**src/rtl/vending_pkg.sv**
```systemverilog
// Shared types and constants for the vending controller:
// state encoding, piezo event codes and default coin/stock values.
package vending_pkg;

  typedef enum logic [1:0] {
    ST_IDLE,
    ST_CREDIT,
    ST_CHANGE,
    ST_ADMIN
  } state_t;

  localparam logic [3:0] EVT_NONE     = 4'd0;
  localparam logic [3:0] EVT_COIN     = 4'd1;
  localparam logic [3:0] EVT_VEND     = 4'd2;
  localparam logic [3:0] EVT_SOLDOUT  = 4'd3;
  localparam logic [3:0] EVT_NOFUND   = 4'd4;
  localparam logic [3:0] EVT_CHG_DONE = 4'd5;
  localparam logic [3:0] EVT_ERR      = 4'd6;
  localparam logic [3:0] EVT_RESTOCK  = 4'd7;
  localparam logic [3:0] EVT_ADMIN    = 4'd8;

  localparam int DEF_COIN_S_VAL = 1;
  localparam int DEF_COIN_L_VAL = 5;
  localparam int DEF_MAX_CREDIT = 20;
  localparam int DEF_INIT_STOCK = 2;
  localparam int DEF_MAX_STOCK  = 9;

endpackage

```
**src/rtl/vending_core_change_dispenser.sv**
```systemverilog
// Change sequencer: while load is high, pays out one coin per cycle
// (large when it fits, else small). Ports: clk, rst, load, credit in;
// credit_nxt (remaining after this cycle's coin), chg_s, chg_l, done out.
module change_dispenser
  import vending_pkg::*;
#(
  parameter int MONEY_W    = 8,
  parameter int COIN_S_VAL = DEF_COIN_S_VAL,
  parameter int COIN_L_VAL = DEF_COIN_L_VAL
) (
  input  logic               clk,
  input  logic               rst,
  input  logic               load,
  input  logic [MONEY_W-1:0] credit,
  output logic [MONEY_W-1:0] credit_nxt,
  output logic               chg_s,
  output logic               chg_l,
  output logic               done
);

  logic               use_l;
  logic [MONEY_W-1:0] dec;

  always_comb begin
    use_l = credit >= MONEY_W'(COIN_L_VAL);
    dec   = '0;
    if (use_l)
      dec = MONEY_W'(COIN_L_VAL);
    else if (credit >= MONEY_W'(COIN_S_VAL))
      dec = MONEY_W'(COIN_S_VAL);
    else
      // odd remainder below the small coin: pay it as one last coin
      dec = credit;
    credit_nxt = credit - dec;
  end

  always_ff @(posedge clk) begin
    if (rst) begin
      chg_s <= 1'b0;
      chg_l <= 1'b0;
      done  <= 1'b0;
    end else begin
      chg_l <= load & use_l;
      chg_s <= load & ~use_l;
      done  <= load & (credit_nxt == '0);
    end
  end

endmodule

```
**src/rtl/vending_core.sv**
```systemverilog
// Vending controller: coin credit, product select/vend, change payout,
// admin restock. Outputs credit, stock, vend/change/reject/event pulses.
module vending_core
  import vending_pkg::*;
#(
  parameter int NUM_PROD   = 4,
  parameter int MONEY_W    = 8,
  parameter int STOCK_W    = 4,
  parameter logic [NUM_PROD*MONEY_W-1:0] PRICES =
    {8'd9, 8'd7, 8'd5, 8'd3},
  parameter int COIN_S_VAL = DEF_COIN_S_VAL,
  parameter int COIN_L_VAL = DEF_COIN_L_VAL,
  parameter int MAX_CREDIT = DEF_MAX_CREDIT,
  parameter int INIT_STOCK = DEF_INIT_STOCK,
  parameter int MAX_STOCK  = DEF_MAX_STOCK
) (
  input  logic                        clk,
  input  logic                        rst,
  input  logic                        coin_s,
  input  logic                        coin_l,
  input  logic [NUM_PROD-1:0]         sel,
  input  logic                        ret,
  input  logic                        admin_tgl,
  output logic [MONEY_W-1:0]          credit,
  output logic [NUM_PROD*STOCK_W-1:0] stock,
  output logic                        vend_valid,
  output logic [2:0]                  vend_id,
  output logic                        chg_s,
  output logic                        chg_l,
  output logic                        coin_reject,
  output logic                        evt_valid,
  output logic [3:0]                  evt_code,
  output logic                        admin_mode
);

  localparam int SUM_W = MONEY_W + 1;

  state_t                             state;
  logic [MONEY_W-1:0]                 credit_q;
  logic [NUM_PROD-1:0][STOCK_W-1:0]   stock_q;
  logic                               evt_vq;
  logic [3:0]                         evt_cq;

  logic [SUM_W-1:0]   sum_s;
  logic [SUM_W-1:0]   sum_l;
  logic               fit_s;
  logic               fit_l;
  logic               coin_any;
  logic               coin_acc;
  logic               coin_rej;
  logic [MONEY_W-1:0] coin_val;
  logic               sel_any;
  logic               sel_one;
  logic [2:0]         sel_idx;
  logic [MONEY_W-1:0] price;
  logic [STOCK_W-1:0] sel_stock;
  logic [MONEY_W-1:0] remain;
  logic               admin_go;
  logic               blocked;

  logic [MONEY_W-1:0] chg_rem;
  logic               chg_done;

  change_dispenser #(
    .MONEY_W   (MONEY_W),
    .COIN_S_VAL(COIN_S_VAL),
    .COIN_L_VAL(COIN_L_VAL)
  ) u_chg (
    .clk       (clk),
    .rst       (rst),
    .load      (state == ST_CHANGE),
    .credit    (credit_q),
    .credit_nxt(chg_rem),
    .chg_s     (chg_s),
    .chg_l     (chg_l),
    .done      (chg_done)
  );

  always_comb begin
    sum_s = {1'b0, credit_q} + SUM_W'(COIN_S_VAL);
    sum_l = {1'b0, credit_q} + SUM_W'(COIN_L_VAL);
    fit_s = sum_s <= SUM_W'(MAX_CREDIT);
    fit_l = sum_l <= SUM_W'(MAX_CREDIT);
    coin_any = coin_s | coin_l;
    coin_acc = 1'b0;
    coin_val = '0;
    // large coin wins a tie; the small one is always refused then
    if (coin_l) begin
      coin_acc = fit_l;
      coin_val = MONEY_W'(COIN_L_VAL);
    end else if (coin_s) begin
      coin_acc = fit_s;
      coin_val = MONEY_W'(COIN_S_VAL);
    end
    coin_rej = (coin_l & ~fit_l)
             | (coin_l & coin_s)
             | (coin_s & ~coin_l & ~fit_s);
  end

  always_comb begin
    sel_idx   = '0;
    price     = '0;
    sel_stock = '0;
    for (int i = 0; i < NUM_PROD; i++) begin
      if (sel[i]) begin
        sel_idx   = 3'(i);
        price     = PRICES[i*MONEY_W +: MONEY_W];
        sel_stock = stock_q[i];
      end
    end
    sel_any  = |sel;
    sel_one  = $onehot(sel);
    remain   = credit_q - price;
    admin_go = admin_tgl & (state == ST_IDLE);
    blocked  = ret | sel_any | admin_go;
  end

  always_ff @(posedge clk) begin
    if (rst) begin
      state      <= ST_IDLE;
      credit_q   <= '0;
      for (int i = 0; i < NUM_PROD; i++)
        stock_q[i] <= STOCK_W'(INIT_STOCK);
      vend_valid  <= 1'b0;
      vend_id     <= '0;
      coin_reject <= 1'b0;
      evt_vq      <= 1'b0;
      evt_cq      <= EVT_NONE;
      admin_mode  <= 1'b0;
    end else begin
      vend_valid  <= 1'b0;
      coin_reject <= 1'b0;
      evt_vq      <= 1'b0;
      unique case (state)
        ST_IDLE, ST_CREDIT: begin
          coin_reject <= blocked ? coin_any : coin_rej;
          if (ret) begin
            if (state == ST_CREDIT)
              state <= ST_CHANGE;
          end else if (admin_go) begin
            state      <= ST_ADMIN;
            admin_mode <= 1'b1;
            evt_vq     <= 1'b1;
            evt_cq     <= EVT_ADMIN;
          end else if (sel_any) begin
            evt_vq <= 1'b1;
            if (!sel_one) begin
              evt_cq <= EVT_ERR;
            end else if (sel_stock == '0) begin
              evt_cq <= EVT_SOLDOUT;
            end else if (credit_q < price) begin
              evt_cq <= EVT_NOFUND;
            end else begin
              evt_cq     <= EVT_VEND;
              credit_q   <= remain;
              vend_valid <= 1'b1;
              vend_id    <= sel_idx;
              for (int i = 0; i < NUM_PROD; i++)
                if (sel[i])
                  stock_q[i] <= stock_q[i] - 1'b1;
              state <= (remain != '0) ? ST_CHANGE : ST_IDLE;
            end
          end else if (coin_acc) begin
            credit_q <= credit_q + coin_val;
            state    <= ST_CREDIT;
            evt_vq   <= 1'b1;
            evt_cq   <= EVT_COIN;
          end
        end
        ST_CHANGE: begin
          credit_q <= chg_rem;
          if (chg_rem == '0)
            state <= ST_IDLE;
        end
        ST_ADMIN: begin
          coin_reject <= coin_any;
          if (admin_tgl) begin
            state      <= ST_IDLE;
            admin_mode <= 1'b0;
            evt_vq     <= 1'b1;
            evt_cq     <= EVT_ADMIN;
          end else if (sel_any) begin
            for (int i = 0; i < NUM_PROD; i++)
              if (sel[i] && stock_q[i] < STOCK_W'(MAX_STOCK))
                stock_q[i] <= stock_q[i] + 1'b1;
            evt_vq <= 1'b1;
            evt_cq <= EVT_RESTOCK;
          end
        end
        default: state <= ST_IDLE;
      endcase
    end
  end

  // the dispenser's done pulse carries the CHG_DONE event; the core
  // itself never raises an event while paying out change
  assign credit    = credit_q;
  assign stock     = stock_q;
  assign evt_valid = evt_vq | chg_done;
  assign evt_code  = chg_done ? EVT_CHG_DONE : evt_cq;

endmodule

```
**config.mk**
```make
export PLATFORM = asap7
export DESIGN_NAME = vending_core
export DESIGN_NICKNAME = d
export VERILOG_FILES = /design/src/rtl/vending_pkg.sv /design/src/rtl/vending_core_change_dispenser.sv /design/src/rtl/vending_core.sv
export SDC_FILE = /design/constraint.sdc
export NUM_CORES = 1
export LEC_CHECK = 0
export BUFFER_PORTS_ARGS = -buffer_cell BUFx2_ASAP7_75t_R
export CAP_MARGIN = 5
export CELL_PAD_IN_SITES_DETAIL_PLACEMENT = 0
export CELL_PAD_IN_SITES_GLOBAL_PLACEMENT = 1
export CORE_ASPECT_RATIO = 0.75
export CORE_MARGIN = 2
export CORE_UTILIZATION = 40
export CORNER = BC
export CTS_CLUSTER_DIAMETER = 25
export DETAILED_ROUTE_END_ITERATION = 10
export GPL_ROUTABILITY_DRIVEN = 0
export PLACE_DENSITY = 0.72
export SYNTH_ARGS = -nofsm -noshare
export SYNTH_HDL_FRONTEND = slang
export SYNTH_SLANG_ARGS = --single-unit
```
**constraint.sdc**
```tcl
# times in ps, capacitances in fF
create_clock -name clk -period 660 [get_ports clk]
set_input_delay 33 -clock clk [delete_from_list [all_inputs] [get_ports clk]]
set_output_delay 33 -clock clk [all_outputs]
set_load 1 [all_outputs]
```
==> impl_metrics.csv, run 1 <==
group,metric,value,unit
sta,min_period,375,ps
floorplan,die_x,17.2,um
detailed_routing,wl_m3,503,um
sta,fin_crit_sh,56.9,%
cts,cts_max_level,2,
cts,clockRootBuffer,"BUFx4",
sta,worst_pin_slew,150,ps
layout,fin_nets,478,
yosys,synth-seq-cells,39,
sta,rsz0062_at_grt,"no",
worst_setup_path,regToRegEndpoint,"stock[12]$_SDFFE_PP0P_",
yosys,ys_types,47,
worst_setup_path,r2r_slack,285,ps
worst_setup_path,critPathTopFamily,"simple AND/OR/NAND/NOR gates",
sta,maxSlewHeadroom,53.1,%
pwr,pwr-share-seq,23.9,%
worst_setup_path,crit_cells,6,
worst_setup_path,critical_path_buf_inv_count,1,
yosys,synth_largest_area_cell,"DFFHQNx1",
yosys,synth_fp_nets,458,
worst_setup_path,cp-end-kind,"flip-flop",
worst_setup_path,max_stage_delay,90,ps
layout,n_fill_cell,670,
yosys,synth_area,52.1,um2
worst_setup_path,crit_end,"stock[12]$_SDFFE_PP0P_",
layout,final_cell_mix,"INVx1, BUFx2, DFFHQNx1",
yosys,synth_seq_area_share,21.8,%
floorplan,start_util,40.8,%
global_routing,grt_max_degree,28,
hold_path,hp-class,"in -> reg",
floorplan,die_y,13.9,um
sta,max_freq,2.67,GHz
run,cap_violations,0,
detailed_routing,initialDrtViolationCount,84,
layout,seq_area,11.4,um2
cts,cts_tree,"done",
cts,cts_max_path_buffers,2,
sta,hold_violations,0,
floorplan,dieArea,238,um2
pwr,power.share.clock,13.1,%
worst_setup_path,cp-start-kind,"flip-flop",
layout,drive_gt1_share,34.1,%
sta,fin_tns_setup,0,ps
worst_setup_path,cp-startpoint,"state[1]$_SDFFE_PP0P_",
hold_path,hold_depth,3,
layout,layout_commonest_cell,"INVx1",
placed_design,place_hpwl,928,um
detailed_routing,viasPerCell,7.77,
worst_setup_path,reg2reg_depth,6,
floorplan,ios,47,
cts,cts_sinks,39,
sta,setup-violations-final,0,
yosys,syn_inst,440,
pwr,powerDensity,11300,nW/um2
cts,cts_hold_buf,0,
worst_setup_path,worstSetupPathType,"reg -> reg",
yosys,ys_warn_count,1,
detailed_routing,ant_nets,0,
sta,fin_skew,3.02,ps
floorplan,fp.coreArea,128,um2
layout,multiInputGateArea,35.4,um2
detailed_routing,m4_length,134,um
global_routing,overflow,0,
detailed_routing,routed_wl,1210,um
pwr,p_comb_share,62.9,%
layout,n_antenna_cell,0,
cts,cts_setup_buffers,0,
pwr,p_leak,36.9,nW
worst_setup_path,r2r_start,"state[1]$_SDFFE_PP0P_",
cts,numCtsBuffers,5,
pwr,switching_power,0.272,mW
floorplan,row_count,36,
placed_design,port_buffers,45,
detailed_routing,vias,4143,
worst_setup_path,path_cells,"INVx1 -> NAND2x1 -> AOI22x1 -> AND5x2 -> OR3x1 -> AOI21x1",
global_routing,grt_pass1_wl,1930,um
layout,design_area,55.7,um2
sta,drv_slew,0,
worst_setup_path,crit_required,691,ps
pwr,p_sw_share,43.1,%
worst_setup_path,slowest_stage,"DFFHQNx1",
cts,clkTransAtPathRegs,19,ps
hold_path,worstHoldStart,"coin_s",
pwr,p_int,0.359,mW
global_routing,grt_pass1_vias,3609,
yosys,synthTopCellsByArea,"DFFHQNx1, OAI21x1, OR3x1",
detailed_routing,wl_m2,550,um
pwr,ir_drop,3.32,mV
detailed_routing,wl_per_cell,2.28,um
placed_design,placed_cell_area,54.5,um2
status,status,"complete, no violations",
yosys,avgSynthCellArea,0.118,um2
sta,setup_ws,285,ps
yosys,yosys.area.top_type_share,21.8,%
placed_design,post-place-ws,283,ps
detailed_routing,drc_errors,0,
cts,clock_latency,43,ps
layout,area_delta_synth_final,6.97,%
worst_setup_path,path_max_fanout,22,
global_routing,grt.total_usage,6.08,%
cts,cts_resized,0,
worst_setup_path,cp_data_arrival_time,407,ps
detailed_routing,drtPass1Iterations,4,
final cells by class:
cell class	count	share of cell area [%]
clock buffers	8	2.25
inverters	51	4.08
multi-input cells	317	63.5
flip-flops and latches	39	20.4
well taps	72	3.77
tie cells	1	0.0785
repair buffers	45	5.89
metrics by stage:
stage / utilization (%) / power [mW] / instances / hold WS (ps)
after floorplan: - / 0.513 / 440 / 39.1
after global routing: 43.7 / 0.654 / 533 / 19.3
after global placement: 42.7 / 0.549 / 525 / 40.7
final: 43.7 / 0.632 / 533 / 20.0
after detailed placement: 42.7 / 0.550 / 525 / 41.2
after CTS: 43.7 / 0.631 / 533 / 18.4
logic make-up (layout without fill, tap and decap cells):
family | Yosys count | count (layout) | synth area share (%)
XOR/XNOR | 14 | 14 | 4.34
adder cells (fa/ha/maj) | 9 | 9 | 3.39
buffers and inverters | 83 | 104 | 10.1
AO/OA/AOI/OAI | 132 | 132 | 30.0
AND/OR/NAND/NOR | 162 | 162 | 30.2
other | 1 | 1 | 0.0840
flip-flops | 39 | 39 | 21.8
state kept, by name, summed over array words and instances (netlist names), 2 cells and up:
signal   flops
state        2
evt_cq       4
credit       8
vend_id      2
stock       16
power groups by stage:
stage,logic [mW],clock network (mW),registers [mW]
final,0.398,0.0830,0.151
after global routing,0.414,0.0868,0.153
after CTS,0.396,0.0840,0.151
after detailed placement,0.395,0,0.155
after global placement,0.394,0,0.155
after floorplan,0.380,0,0.133
per-layer routing:
| layer | track usage, % | part of all wire (%) | vias up |
|---|---|---|---|
| M4 | 2.34 | 11 | 31 |
| M2 | 16.1 | 45 | 2242 |
| M5 | 1.20 | 2.1 | 0 |
| M6 | 0 | 0 | 0 |
| M1 | - | - | 1594 |
| M7 | 0 | 0 | - |
| M3 | 10.1 | 41 | 276 |
cells in the mapped netlist (all sizes together):
cell and count:
AOI221 2, AO31 1, AND5 5, OA21 17
NAND2 23, AO21 31, OR5 4, AO211 2
DFFHQN 39, OR2 5, OR3 30, OA31 1
INV 51, AOI22 2, AND3 21, AO221 5
NAND3 2, OA33 1, BUF 32, AND4 15
OA22 1, AO32 6, XNOR2 14, OAI21 29
FA 8, TIELO 1, AOI211 6, MAJ 1
AND2 25, NOR2 17, AO22 3, OR4 15
AOI21 7, OA211 18
how the worst min path moves through the flow:
stage,to
CTS,coin_reject$_SDFF_PP0_
global route,coin_reject$_SDFF_PP0_
detailed placement,vend_id[1]$_SDFFE_PP0P_
finish,coin_reject$_SDFF_PP0_
global placement,vend_id[1]$_SDFFE_PP0P_
floorplan,vend_id[1]$_SDFFE_PP0P_
worst reg2reg max path: cells and delay by family, from the launching register on:
family | cells | stage delay, ps
and+or+nand+nor | 3 | 145
DFF | 1 | 90
buffers and inverters | 1 | 76
AOI/OAI and AO/OA | 2 | 54
(Power assumes the default switching activity.)
==> inputs of run 2 (changes only) <==
- ABC_AREA: unset -> 1
- PLACE_DENSITY: 0.72 -> 0.75
- clock period: 660 -> 310 ps (I/O delays scaled with it)
==> impl_metrics.csv, run 2 <==
group,metric,value,unit
status,status,"complete, no violations",
yosys,yosys.area.top_type_share,20.9,%
worst_setup_path,critical_path_buf_inv_count,1,
floorplan,fp.coreArea,130,um2
yosys,synth_async_sr_flop_share,0,%
yosys,synth-xor-area-share,7.36,%
cts,clock_latency,43,ps
worst_setup_path,max_stage_delay,47,ps
sta,min_period,299,ps
sta,worst_pin_slew,139,ps
detailed_routing,ant_nets,0,
yosys,avgSynthCellArea,0.116,um2
yosys,synth_most_common_cell,"NOR2x1",
worst_setup_path,path_cells,"NAND2x2 -> NOR2x2 -> AO21x2 -> NOR2x1 -> FAx1 -> NOR2x1 -> NAND2x1 -> XOR2x2 -> NOR3x1 -> AOI21x1 -> NOR2x1 -> INVx1 -> OAI21x1 -> AOI21x1",
yosys,ys_warn_count,1,
worst_setup_path,cp-start-kind,"flip-flop",
global_routing,grt_pass1_vias,3664,
floorplan,die_x,17.5,um
worst_setup_path,regToRegEndpoint,"state[1]$_SDFFE_PP0P_",
pwr,powerDensity,22800,nW/um2
layout,final_cell_mix,"NOR2x1, INVx1, BUFx2",
layout,stdcell_count,596,
placed_design,port_buffers,45,
worst_setup_path,r2r_start,"credit[7]$_SDFFE_PP0P_",
cts,cts_tree,"done",
worst_setup_path,cpMostUsedCell,"NOR2x1",
layout,layout_commonest_cell,"NOR2x1",
global_routing,overflow,0,
hold_path,worstHoldStart,"sel[3]",
global_routing,grt.total_usage,5.88,%
floorplan,ios,47,
hold_path,hold_depth,4,
detailed_routing,drtPass1Iterations,4,
sta,setup-violations-final,0,
yosys,synth_comb_area_leader,"simple AND/OR/NAND/NOR gates",
sta,setup_ws,10.6,ps
worst_setup_path,r2r_slack,11,ps
yosys,synthFlopType,"DFFHQNx1",
worst_setup_path,crit_required,340,ps
worst_setup_path,cp-end-kind,"flip-flop",
yosys,synth-seq-cells,39,
cts,numCtsBuffers,5,
cts,clockRootBuffer,"BUFx4",
yosys,synth_fp_nets,486,
sta,maxSlewHeadroom,56.7,%
global_routing,grt_max_degree,24,
detailed_routing,initialDrtViolationCount,72,
yosys,yosys.area_share.simple,34.2,%
detailed_routing,routed_wl,1170,um
cts,cts_sinks,39,
pwr,ir_drop,5.53,mV
worst_setup_path,worstSetupPathType,"reg -> reg",
worst_setup_path,cp_data_arrival_time,329,ps
yosys,synthTopCellsByArea,"DFFHQNx1, NOR2x1, AOI21x1",
yosys,synth_fa_ha_area_share,3.00,%
floorplan,dieArea,246,um2
cts,cts_max_path_buffers,2,
detailed_routing,wl_per_cell,1.97,um
worst_setup_path,reg2reg_depth,14,
placed_design,post-place-ws,7.21,ps
layout,n_antenna_cell,0,
detailed_routing,vias,4002,
yosys,synth_largest_area_cell,"DFFHQNx1",
yosys,syn_inst,468,
global_routing,grt_pass1_wl,1880,um
cts,cts_max_level,2,
floorplan,start_util,41.8,%
sta,hold_violations,0,
sta,fin_crit_sh,96.6,%
sta,fin_skew,2.43,ps
floorplan,row_count,36,
layout,area_delta_synth_final,11.9,%
hold_path,hold_end,"vend_id[1]$_SDFFE_PP0P_",
yosys,synth_seq_area_share,20.9,%
yosys,synth-compound-area-share,24.8,%
hold_path,hp-class,"in -> reg",
layout,fin_nets,541,
pwr,p_leak,40.3,nW
yosys,synth_common_cells,"NOR2x1, INVx1, NAND2x1",
run,cap_violations,0,
yosys,ys_types,32,
placed_design,place_hpwl,968,um
floorplan,die_y,14.1,um
worst_setup_path,critPathTopFamily,"simple AND/OR/NAND/NOR gates",
detailed_routing,viasPerCell,6.71,
detailed_routing,drc_errors,0,
worst_setup_path,slowest_stage,"DFFHQNx1",
yosys,synth_area,54.5,um2
placed_design,place_inst,584,
sta,drv_slew,0,
sta,max_freq,3.34,GHz
worst_setup_path,path_max_fanout,4,
layout,largest_register_ffs,16,
layout,drive_gt1_share,32.8,%
cts,clkTransAtPathRegs,18,ps
## run 2: cell count changes after synthesis, moves of 9 or more
| cell | before | now |
|---|---|---|
| OA211x2 | 18 | 1 |
| XOR2x2 | 0 | 17 |
| NAND3x1 | 2 | 25 |
| INVx1 | 48 | 60 |
| NAND2x1 | 23 | 44 |
| AND3x1 | 20 | 10 |
| NOR2x1 | 15 | 61 |
| OR3x1 | 29 | 1 |
| AND4x1 | 14 | 2 |
| BUFx2 | 20 | 9 |
| INVx2 | 3 | 12 |
| AOI21x1 | 7 | 37 |
## run 2: metal layers
metal	vias to the layer above	track usage, %	wire length (um)
M7	-	0	0
M6	0	0	0
M5	0	1.28	28
M4	32	2.07	104
M3	186	10.5	507
M2	2194	14.7	532
M1	1590	-	-
## run 2: worst min-delay path: stages
cell and delay [ps]:
BUFx2 16, NOR2x2 11, AOI21x1 8, OA21x2 12
## run 2: cells by family (layout without fill, tap and decap cells)
family,after synthesis,count (layout)
xor gates and xnor gates,25,25
other,1,1
AOI/OAI and AO/OA,121,121
and+or+nand+nor,182,182
DFF,39,39
adders and majority gates,8,8
buffers and inverters,92,148
## run 2: through the flow
step                TNS [ps]  hold WS (ps)  area, um2  utilization [%]  power, mW
global placement           0          35.2       59.6             45.8       1.24
floorplan                  0          19.0       54.5                -       1.10
global route         -0.0339          9.03       61.0             46.8       1.44
finish                     0          9.78       61.0             46.8       1.39
CTS                        0          8.12       60.7             46.6       1.37
detailed placement         0          35.3       59.6             45.8       1.24
## run 2: repair_timing
item | in CTS | in global routing
setup buffers | 0 | 2
resized for setup | 0 | 2
hold endpoints to repair | 1 | 0
endpoints found under the setup margin | 0 | 2
hold buffers | 2 | 0
## run 2: worst max-delay path by stage
stage | start | cells past startpoint | to | slack, ps
detailed placement | sel[1] | 14 | credit[6]$_SDFFE_PP0P_ | 7
finish | credit[7]$_SDFFE_PP0P_ | 14 | state[1]$_SDFFE_PP0P_ | 11
global placement | credit[0]$_SDFFE_PP0P_ | 13 | state[1]$_SDFFE_PP0P_ | 10
CTS | credit[0]$_SDFFE_PP0P_ | 13 | state[1]$_SDFFE_PP0P_ | 5
floorplan | credit[2]$_SDFFE_PP0P_ | 14 | state[1]$_SDFFE_PP0P_ | 2
global route | credit[5]$_SDFFE_PP0P_ | 14 | state[1]$_SDFFE_PP0P_ | -0.03
## run 2: where the power goes
group          switching, mW  internal [mW]  total (mW)
combinational          0.556          0.410       0.966
clock                 0.0649         0.0722       0.137
sequential            0.0370          0.247       0.284
## run 2: final cells by class
cell class / instances / area (um2)
tap: 72 / 2.10
sequential: 39 / 11.4
timing repair buffer: 66 / 5.09
inverter: 74 / 3.48
tie: 1 / 0.0437
fill: 701 / 69.2
multi-input combinational: 336 / 37.9
clock buffer: 8 / 0.933
==> inputs of run 3 (changes only) <==
- CORE_UTILIZATION: 40 -> 25
- PLACE_DENSITY: 0.75 -> 0.52
==> impl_metrics.csv, run 3 (synthesized netlist as in run 2, its figures left out) <==
group,metric,value,unit
cts,cts_resized,0,
detailed_routing,drc_errors,0,
worst_setup_path,r2r_start,"credit[7]$_SDFFE_PP0P_",
placed_design,port_buffers,45,
floorplan,fp.coreArea,211,um2
worst_setup_path,regToRegEndpoint,"state[1]$_SDFFE_PP0P_",
detailed_routing,wl_m2,688,um
sta,maxSlewHeadroom,53.9,%
pwr,p_sw_share,47.5,%
pwr,ir_drop,5.20,mV
layout,area_delta_synth_final,13.7,%
detailed_routing,wl_per_cell,2.18,um
layout,drive_gt1_share,33.2,%
detailed_routing,routed_wl,1360,um
detailed_routing,initialDrtViolationCount,53,
worst_setup_path,critical_path_buf_inv_count,1,
cts,clkTransAtPathRegs,19,ps
worst_setup_path,r2r_slack,14,ps
detailed_routing,ant_nets,0,
pwr,p_comb_share,70.4,%
pwr,powerDensity,22900,nW/um2
detailed_routing,drtPass1Iterations,2,
sta,fin_skew,3.30,ps
hold_path,worstHoldStart,"sel[3]",
worst_setup_path,path_max_fanout,4,
hold_path,hp-class,"in -> reg",
cts,cts_tree,"done",
sta,drv_slew,0,
sta,fin_tns_setup,0,ps
cts,clockRootBuffer,"BUFx4",
global_routing,grt.total_usage,4.76,%
pwr,pwr-share-seq,19.9,%
sta,setup-violations-final,0,
floorplan,dieArea,353,um2
worst_setup_path,reg2reg_depth,14,
worst_setup_path,critPathTopFamily,"simple AND/OR/NAND/NOR gates",
layout,final_cell_mix,"NOR2x1, INVx1, BUFx2",
sta,setup_ws,14.2,ps
sta,hold_violations,0,
worst_setup_path,cpMostUsedCell,"NOR2x1",
cts,cts_sinks,39,
global_routing,overflow,0,
pwr,p_int,0.746,mW
floorplan,start_util,25.9,%
cts,cts_max_path_buffers,2,
worst_setup_path,crit_required,340,ps
hold_path,hold_depth,4,
floorplan,die_y,16.8,um
global_routing,grt_pass1_vias,3736,
layout,fin_nets,547,
sta,fin_crit_sh,95.4,%
layout,n_antenna_cell,0,
layout,largest_register_ffs,16,
worst_setup_path,worstSetupPathType,"reg -> reg",
status,status,"complete, no violations",
hold_path,hold_end,"vend_id[1]$_SDFFE_PP0P_",
sta,worst_pin_slew,148,ps
placed_design,post-place-ws,10.7,ps
worst_setup_path,slowest_stage,"DFFHQNx1",
layout,final_core_utilization,29.4,%
pwr,p_leak,40.7,nW
layout,stdcell_count,622,
floorplan,ios,47,
worst_setup_path,cp-end-kind,"flip-flop",
global_routing,grt_pass1_wl,2090,um
worst_setup_path,cp_data_arrival_time,326,ps
worst_setup_path,cp-start-kind,"flip-flop",
cts,numCtsBuffers,5,
sta,min_period,296,ps
cts,cts_max_level,2,
floorplan,die_x,21.0,um
worst_setup_path,path_cells,"NAND2x1 -> NOR2x2 -> AO21x2 -> NOR2x1 -> FAx1 -> NOR2x1 -> NAND2x1 -> XOR2x2 -> NOR3x1 -> AOI21x1 -> NOR2x1 -> INVx1 -> OAI21x1 -> AOI21x1",
cts,clock_latency,44,ps
pwr,switching_power,0.673,mW
floorplan,row_count,46,
placed_design,place_inst,610,
placed_design,place_hpwl,1110,um
detailed_routing,viasPerCell,6.46,
worst_setup_path,max_stage_delay,43,ps
global_routing,grt_max_degree,24,
run,cap_violations,0,
sta,max_freq,3.38,GHz
sta,rsz0062_at_grt,"no",
detailed_routing,m4_length,88,um
detailed_routing,wl_m3,545,um
pwr,power.share.clock,9.7,%
detailed_routing,vias,4018,
layout,layout_commonest_cell,"NOR2x1",
## run 3: cell types whose count changed in the layout (fill, tap and decap cells not counted), sizes merged
cell / delta
BUF: +6
## run 3: worst max path at each step
stage | startpoint | slack (ps) | endpoint | depth (start not counted)
2_1_floorplan | credit[2]$_SDFFE_PP0P_ | 2 | state[1]$_SDFFE_PP0P_ | 14
3_3_place_gp | sel[2] | 16 | credit[7]$_SDFFE_PP0P_ | 13
3_5_place_dp | sel[2] | 11 | credit[1]$_SDFFE_PP0P_ | 13
4_1_cts | credit[7]$_SDFFE_PP0P_ | 9 | state[1]$_SDFFE_PP0P_ | 14
5_1_grt | credit[7]$_SDFFE_PP0P_ | 5 | state[1]$_SDFFE_PP0P_ | 14
6_report | credit[7]$_SDFFE_PP0P_ | 14 | state[1]$_SDFFE_PP0P_ | 14
## run 3: layer usage
metal | vias to the layer above | GRT usage (%) | part of all wire [%]
M1 | 1602 | - | -
M2 | 2245 | 12.9 | 51
M3 | 143 | 7.80 | 40
M4 | 28 | 1.48 | 6.5
M5 | 0 | 1.14 | 2.6
M6 | 0 | 0 | 0
M7 | - | 0 | 0
## run 3: power groups by stage
stage	registers (mW)	logic [mW]	clock network (mW)
after floorplan	0.283	0.814	0
after global placement	0.290	0.987	0
after detailed placement	0.290	0.987	0
after CTS	0.282	0.990	0.142
after global routing	0.285	1.05	0.147
final	0.282	0.998	0.138
## run 3: repair_timing
| action | CTS | global route |
|---|---|---|
| hold buffers | 3 | 0 |
| endpoints found under the setup margin | 0 | 2 |
| endpoints found under the hold margin | 1 | 0 |
| setup buffers | 0 | 1 |
## run 3: cell type report
| cell class | instances | area [um2] |
|---|---|---|
| inverters | 74 | 3.48 |
| multi-input cells | 336 | 37.8 |
| clock buffers | 8 | 0.933 |
| fillers | 1026 | 149 |
| well taps | 92 | 2.68 |
| tie cells | 1 | 0.0437 |
| repair buffers | 72 | 5.60 |
| flip-flops and latches | 39 | 11.4 |
## run 3: per-stage QoR
| step | hold slack [ps] | total power [mW] | instance area, um2 |
|---|---|---|---|
| 2_1_floorplan | 19.0 | 1.10 | 54.5 |
| 3_3_place_gp | 35.4 | 1.28 | 60.7 |
| 3_5_place_dp | 35.4 | 1.28 | 60.7 |
| 4_1_cts | 2.77 | 1.41 | 61.8 |
| 5_1_grt | 4.11 | 1.48 | 61.9 |
| 6_report | 4.96 | 1.42 | 61.9 |
## run 3: worst reg2reg max path, stage by stage (launching register included)
cell      delay, ps
DFFHQNx1         43
NAND2x1          20
NOR2x2           12
AO21x2           19
NOR2x1           13
FAx1             30
NOR2x1           18
NAND2x1          18
XOR2x2           32
NOR3x1           13
AOI21x1          13
NOR2x1           17
INVx1            15
OAI21x1          10
AOI21x1          10
